===== config.mk =====
export PLATFORM = ihp-sg13g2
export DESIGN_NAME = lsu_ctrl
export DESIGN_NICKNAME = d
export VERILOG_FILES = /design/src/rtl/lsu_pkg.sv /design/src/rtl/lsu_lane.sv /design/src/rtl/lsu_ctrl.sv
export SDC_FILE = /design/constraint.sdc
export NUM_CORES = 1
export LEC_CHECK = 0
export ABC_AREA = 1
export ABC_CLOCK_PERIOD_IN_PS = 1200
export BUFFER_PORTS_ARGS = -buffer_cell sg13g2_buf_2
export CORE_MARGIN = 25
export CORE_UTILIZATION = 54
export DETAILED_ROUTE_END_ITERATION = 6
export PLACE_DENSITY = 0.8
export SLEW_MARGIN = 20
export SYNTH_ARGS = -nofsm -noshare
export SYNTH_HDL_FRONTEND = slang
export SYNTH_HIERARCHICAL = 1
export SYNTH_SLANG_ARGS = --single-unit

===== constraint.sdc =====
create_clock -name clk -period 1.2 [get_ports clk]
set_input_delay 0.3 -clock clk [delete_from_list [all_inputs] [get_ports clk]]
set_output_delay 0.3 -clock clk [all_outputs]
set_load 0.05 [all_outputs]

===== src/rtl/lsu_pkg.sv =====
// Shared types and constants for the load/store unit controller.
package lsu_pkg;

  // Default data-memory depth: 2**8 words of 32 bits.
  localparam int unsigned DefaultDepthLog2 = 8;

  // Access size codes carried on LSU_size; 2'b11 is treated as a word.
  localparam logic [1:0] SizeByte = 2'b00;
  localparam logic [1:0] SizeHalf = 2'b01;
  localparam logic [1:0] SizeWord = 2'b10;

  typedef enum logic [1:0] {
    StIdle,
    StRd,
    StWr,
    StDone
  } lsu_state_e;

  // Both 2'b10 and 2'b11 select a full word.
  function automatic logic is_word(input logic [1:0] size);
    return size[1];
  endfunction

endpackage


===== src/rtl/lsu_lane.sv =====
// Little-endian lane logic: extracts and extends load data, and merges store
// data into the previously read word for sub-word stores. Purely combinational.
module lsu_lane
  import lsu_pkg::*;
(
  input  logic [1:0]  addr_lo,
  input  logic [1:0]  size,
  input  logic        is_unsigned,
  input  logic [31:0] rd_word,
  input  logic [31:0] base_word,
  input  logic [31:0] wdata,
  output logic [31:0] ld_data,
  output logic [31:0] st_word
);

  logic [7:0]  ld_byte;
  logic [15:0] ld_half;

  // Select the addressed lanes and build the load result / merged store word.
  always_comb begin
    ld_byte = rd_word[{addr_lo, 3'b000} +: 8];
    ld_half = addr_lo[1] ? rd_word[31:16] : rd_word[15:0];
    ld_data = rd_word;
    st_word = wdata;
    if (size == SizeByte) begin
      ld_data = {{24{ld_byte[7] & ~is_unsigned}}, ld_byte};
      st_word = base_word;
      st_word[{addr_lo, 3'b000} +: 8] = wdata[7:0];
    end else if (size == SizeHalf) begin
      ld_data = {{16{ld_half[15] & ~is_unsigned}}, ld_half};
      st_word = base_word;
      if (addr_lo[1]) begin
        st_word[31:16] = wdata[15:0];
      end else begin
        st_word[15:0] = wdata[15:0];
      end
    end
  end

endmodule


===== src/rtl/lsu_ctrl.sv =====
// Load/store unit controller: sequences single-word data-memory accesses,
// doing read-modify-write for byte/halfword stores.
// Build option LSU_MISALIGN_TRAP_EN: when defined, misaligned halfword/word
// requests are rejected with LSU_misalign; otherwise addresses are aligned down.
module lsu_ctrl
  import lsu_pkg::*;
#(
  parameter int unsigned DEPTH_LOG2 = DefaultDepthLog2
) (
  input  logic        clk,
  input  logic        SYS_reset_n,
  input  logic        LSU_req,
  input  logic        LSU_we,
  input  logic [1:0]  LSU_size,
  input  logic        LSU_unsigned,
  input  logic [31:0] LSU_addr,
  input  logic [31:0] LSU_wdata,
  output logic        LSU_busy,
  output logic        LSU_done,
  output logic [31:0] LSU_rdata,
  output logic        LSU_misalign,
  output logic [31:0] DMEM_address,
  output logic [31:0] DMEM_data_in,
  output logic        DMEM_mem_write,
  output logic        DMEM_mem_read,
  input  logic [31:0] DMEM_data_out
);

  // Byte-address bits that reach memory; higher bits wrap.
  localparam int unsigned AddrW = DEPTH_LOG2 + 2;

  lsu_state_e state_q, state_d;

  logic [AddrW-1:0] addr_q, addr_d;
  logic             we_q;
  logic [1:0]       size_q;
  logic             uns_q;
  logic [31:0]      wdata_q;
  logic [31:0]      word_q;
  logic [31:0]      rdata_q;
  logic [31:0]      ld_data;
  logic [31:0]      st_word;
  logic             accept;

  logic unused_addr;
  assign unused_addr = ^LSU_addr[31:AddrW];

  assign accept = (state_q == StIdle) && LSU_req;

`ifdef LSU_MISALIGN_TRAP_EN
  logic req_mis;
  logic mis_q;

  // Flag halfwords on odd bytes and words off a word boundary.
  always_comb begin
    req_mis = ((LSU_size == SizeHalf) && LSU_addr[0]) ||
              (is_word(LSU_size) && (LSU_addr[1:0] != 2'b00));
    addr_d  = LSU_addr[AddrW-1:0];
  end

  // Misalign pulse coincides with the DONE cycle that follows the rejection.
  always_ff @(posedge clk or negedge SYS_reset_n) begin
    if (!SYS_reset_n) begin
      mis_q <= 1'b0;
    end else begin
      mis_q <= accept && req_mis;
    end
  end

  assign LSU_misalign = mis_q;
`else
  // Force natural alignment by clearing the low address bits.
  always_comb begin
    addr_d = LSU_addr[AddrW-1:0];
    if (LSU_size == SizeHalf) begin
      addr_d[0] = 1'b0;
    end else if (is_word(LSU_size)) begin
      addr_d[1:0] = 2'b00;
    end
  end

  assign LSU_misalign = 1'b0;
`endif

  // Next-state decode; word stores skip the read phase.
  always_comb begin
    state_d = state_q;
    case (state_q)
      StIdle: begin
        if (LSU_req) begin
`ifdef LSU_MISALIGN_TRAP_EN
          if (req_mis) begin
            state_d = StDone;
          end else if (LSU_we && is_word(LSU_size)) begin
            state_d = StWr;
          end else begin
            state_d = StRd;
          end
`else
          if (LSU_we && is_word(LSU_size)) begin
            state_d = StWr;
          end else begin
            state_d = StRd;
          end
`endif
        end
      end
      StRd:    state_d = we_q ? StWr : StDone;
      StWr:    state_d = StDone;
      StDone:  state_d = StIdle;
      default: state_d = StIdle;
    endcase
  end

  // State register.
  always_ff @(posedge clk or negedge SYS_reset_n) begin
    if (!SYS_reset_n) begin
      state_q <= StIdle;
    end else begin
      state_q <= state_d;
    end
  end

  // Request capture in IDLE and read-word capture at the end of RD.
  always_ff @(posedge clk or negedge SYS_reset_n) begin
    if (!SYS_reset_n) begin
      addr_q  <= '0;
      we_q    <= 1'b0;
      size_q  <= 2'b00;
      uns_q   <= 1'b0;
      wdata_q <= '0;
      word_q  <= '0;
      rdata_q <= '0;
    end else begin
      if (accept) begin
        addr_q  <= addr_d;
        we_q    <= LSU_we;
        size_q  <= LSU_size;
        uns_q   <= LSU_unsigned;
        wdata_q <= LSU_wdata;
      end
      if (state_q == StRd) begin
        word_q <= DMEM_data_out;
        if (!we_q) begin
          rdata_q <= ld_data;
        end
      end
    end
  end

  lsu_lane u_lane (
    .addr_lo     (addr_q[1:0]),
    .size        (size_q),
    .is_unsigned (uns_q),
    .rd_word     (DMEM_data_out),
    .base_word   (word_q),
    .wdata       (wdata_q),
    .ld_data     (ld_data),
    .st_word     (st_word)
  );

  assign LSU_busy       = (state_q != StIdle);
  assign LSU_done       = (state_q == StDone);
  assign LSU_rdata      = rdata_q;
  assign DMEM_address   = {{(32 - DEPTH_LOG2){1'b0}}, addr_q[AddrW-1:2]};
  assign DMEM_data_in   = st_word;
  assign DMEM_mem_read  = (state_q == StRd);
  assign DMEM_mem_write = (state_q == StWr);

endmodule


==> results.sh <==
export IMPL_clk_path_buf_depth=2
export IMPL_r2r_end="LSU_rdata[0]"
export IMPL_regToRegSetupSlack_ns=-0.06
export IMPL_synth_seq_cells=112
export IMPL_max_freq_ghz=0.6431
export IMPL_dieArea_mm2=0.03914
export IMPL_p_clk_share_pct=13.8
export IMPL_slew_headroom_pct=90.78
export IMPL_path_cells="nor2b_2 > nand2_2 > inv_4 > buf_1 > a21oi_1 > a22oi_1 > buf_8"
export IMPL_routedWlPerCell_um=27.81
export IMPL_placement_rows=38
export IMPL_netlist_area_mm2=0.01180
export IMPL_diodes=0
export IMPL_cp_max_fo=8
export IMPL_pre_cts_ws_ns=-0.05835
export IMPL_ir_worst_vdd_uv=21190
export IMPL_hold_viol_final=0
export IMPL_crit_start="size_q[0]"
export IMPL_layout_min_cycle_time_ns=1.555
export IMPL_coreArea_mm2=0.02117
export IMPL_antenna_found_initial=0
export IMPL_worst_clock_skew_ns=0.006666
export IMPL_crit_slowest_cell="dfrbpq_2"
export IMPL_end_kind="primary output"
export IMPL_worstPathArrival_ns=1.26
export IMPL_syn2layout_area_growth_pct=30.73
export IMPL_grt_pass1_vias=6536
export IMPL_final_util_pct=72.90
export IMPL_powerDensity_mw_per_mm2=1520
export IMPL_violations="max-fanout violations, negative setup slack"
export IMPL_grt_max_degree=17
export IMPL_viasPerCell=5.870
export IMPL_total_power_mw=23.46
export IMPL_reg2reg_depth=11
export IMPL_avgSynthCellArea_um2=14.07
export IMPL_drive_gt1_share_pct=25.16
export IMPL_final_max_slew_viol_count=0
export IMPL_cts_buffers=17
export IMPL_grt_ovfl_total=0
export IMPL_ys_warn_count=4
export IMPL_p_int_mw=14.40
export IMPL_synth_cells=839
export IMPL_gp_congestion=0.5752
export IMPL_slowest_delay_ns=0.19
export IMPL_insertion_delay_ns=0.30
export IMPL_nWellTaps=0
export IMPL_ant_nets=0
export IMPL_start_util_pct=55.77
export IMPL_grtUsageTotal_pct=10.39
export IMPL_worst_slew_pin_slew_ns=0.2311
export IMPL_maxUsedRoutingLayer="Metal4"
export IMPL_routed_wl_metal3_um=14070
export IMPL_ys_types=24
export IMPL_synth_seq_area_share_pct=46.48
export IMPL_required_ns=0.90
export IMPL_cts_tree="done"
export IMPL_drtPass1Iterations=4
export IMPL_r2r_start="addr_q[1]"
export IMPL_p_seq_share_pct=35.6
export IMPL_cts_sinks=112
export IMPL_p_sw_mw=9.062
export IMPL_drc=0
export IMPL_clk_pin_slew_worst_paths_ns=0.03
export IMPL_io_pins=204
export IMPL_netSwitchingFraction_pct=38.63
export IMPL_vias=6580
export IMPL_p_comb_share_pct=50.6
export IMPL_setup_ws_ns=-0.3550
export IMPL_die_h_um=197.9
export IMPL_num_nets_final=1211
export IMPL_die_x_um=197.9
export IMPL_leakage_nw=492.8
export IMPL_root_buffer="buf_8"
export IMPL_holdPathStages=3
export IMPL_outcome="finished with violations"
export IMPL_num_fill_cells=940
export IMPL_max_cap_violations=0
export IMPL_critPathKind="flop to primary output"
export IMPL_grt_setup_unrepaired="true"
export IMPL_drv_fanout=1
export IMPL_wirelength_metal2_um=15010
export IMPL_worst_hold_startpoint="LSU_wdata[25]"
export IMPL_finalCritPeriodShare_pct=129.6
export IMPL_placement_io_buffers=156
export IMPL_place_hpwl_um=24240
export IMPL_dr_first_iter_drc_count=545
export IMPL_cp_start_kind="flop"
export IMPL_finalSetupTns_ns=-9.990
export IMPL_h_tree_depth=4
export IMPL_setup_viol=45
export IMPL_holdPathEnd="wdata_q[25]"
export IMPL_grt_pass1_wl_um=46150
export IMPL_metal4WireLength_um=2092
export IMPL_min_path_type="input port to flop"
export IMPL_wl_um=31180
registers in the layout, summed over array words and instances (netlist names):
register and flops:
we_q 1, uns_q 1, word_q 32, LSU_rdata 32, addr_q 10, state_q 2, size_q 2, wdata_q 32
power groups by stage:
stage | combinational, mW | clock (mW) | sequential [mW]
after floorplan | 6.61 | 0 | 8.81
final | 11.9 | 3.24 | 8.36
after global routing | 12.7 | 3.39 | 8.49
after global placement | 10.1 | 0 | 8.29
after detailed placement | 10.3 | 0 | 8.32
after CTS | 11.4 | 3.26 | 8.33
how the worst max path moves through the flow:
stage                       endpoint  cells past startpoint  slack (ns)
global placement     DMEM_data_in[1]                      5       -0.03
finish              DMEM_data_in[15]                      7       -0.36
detailed placement   DMEM_data_in[5]                      5       -0.06
floorplan            DMEM_data_in[1]                      8       -0.12
global route         DMEM_data_in[7]                      7       -0.45
CTS                  DMEM_data_in[5]                      6       -0.33
area by class of cell:
class	count	area [um2]	area share, %
clock buffer	32	858.2	5.561
inverter	98	549.8	3.563
multi-input combinational	540	4935	31.98
sequential	112	5496	35.61
tie	25	181.4	1.176
timing repair buffer	314	3411	22.10
routing by layer:
metal | global-route usage [%] | up-vias
Metal1 | - | 3302
Metal4 | 1.088 | 0
Metal3 | 16.83 | 313
Metal5 | 0 | -
Metal2 | 24.60 | 2965
logic make-up after synthesis:
logic type	synth area share [%]
simple gates	19.98
compound gates	16.28
buf+inv	12.27
flops	46.48
mux	4.919
other cells	0.06149
cells in the final DEF (no fill, tap or decap), types with 5 or more instances in the layout:
| cell type | count |
|---|---|
| nand3_1 | 43 |
| nand2b_1 | 15 |
| nand2_2 | 9 |
| buf_2 | 161 |
| dfrbpq_1 | 107 |
| o21ai_1 | 140 |
| nand2_1 | 188 |
| a21oi_1 | 26 |
| a21oi_2 | 10 |
| buf_1 | 104 |
| a22oi_1 | 30 |
| nor2_2 | 6 |
| buf_4 | 25 |
| buf_16 | 17 |
| nor2_1 | 36 |
| inv_1 | 91 |
| dfrbpq_2 | 5 |
| buf_8 | 39 |
| inv_2 | 6 |
| mux2_1 | 32 |
| tielo | 25 |
per-stage QoR:
step | hold WS (ns) | std cells | area (um2)
2_1_floorplan | 0.2655 | 863 | 12060
3_3_place_gp | 0.2746 | 1077 | 13910
3_5_place_dp | 0.2819 | 1077 | 13910
4_1_cts | 0.1535 | 1117 | 15250
5_1_grt | 0.1439 | 1121 | 15430
6_report | 0.1738 | 1121 | 15430
critical path, delay by kind of cell, from the launching register on:
kind,cells,cell delay [ns]
DFF,1,0.19
and+or+nand+nor,2,0.23
AOI/OAI and AO/OA,2,0.23
buffers and inverters,3,0.31
synth_stat cells (all sizes together):
library cell | number | area (um2)
a21oi | 36 | 326.6
a22oi | 30 | 325.5
buf | 88 | 903.6
dfrbpq | 112 | 5487
inv | 98 | 544.3
mux2 | 32 | 580.6
nand2 | 197 | 1448
nand2b | 16 | 150.6
nand3 | 43 | 390.1
nor2 | 42 | 323.0
nor2b | 2 | 21.77
nor3 | 2 | 25.40
o21ai | 140 | 1270
tielo | 1 | 7.258
timing repair:
item | CTS | global route
endpoints found under the setup margin | 45 | 65
pin swaps | 16 | 18
hold buffers | 0 | 0
gates resized for setup | 75 | 24
cloned | 0 | 0
setup buffers | 8 | 6
No activity file was read; power rests on OpenSTA's default activity.
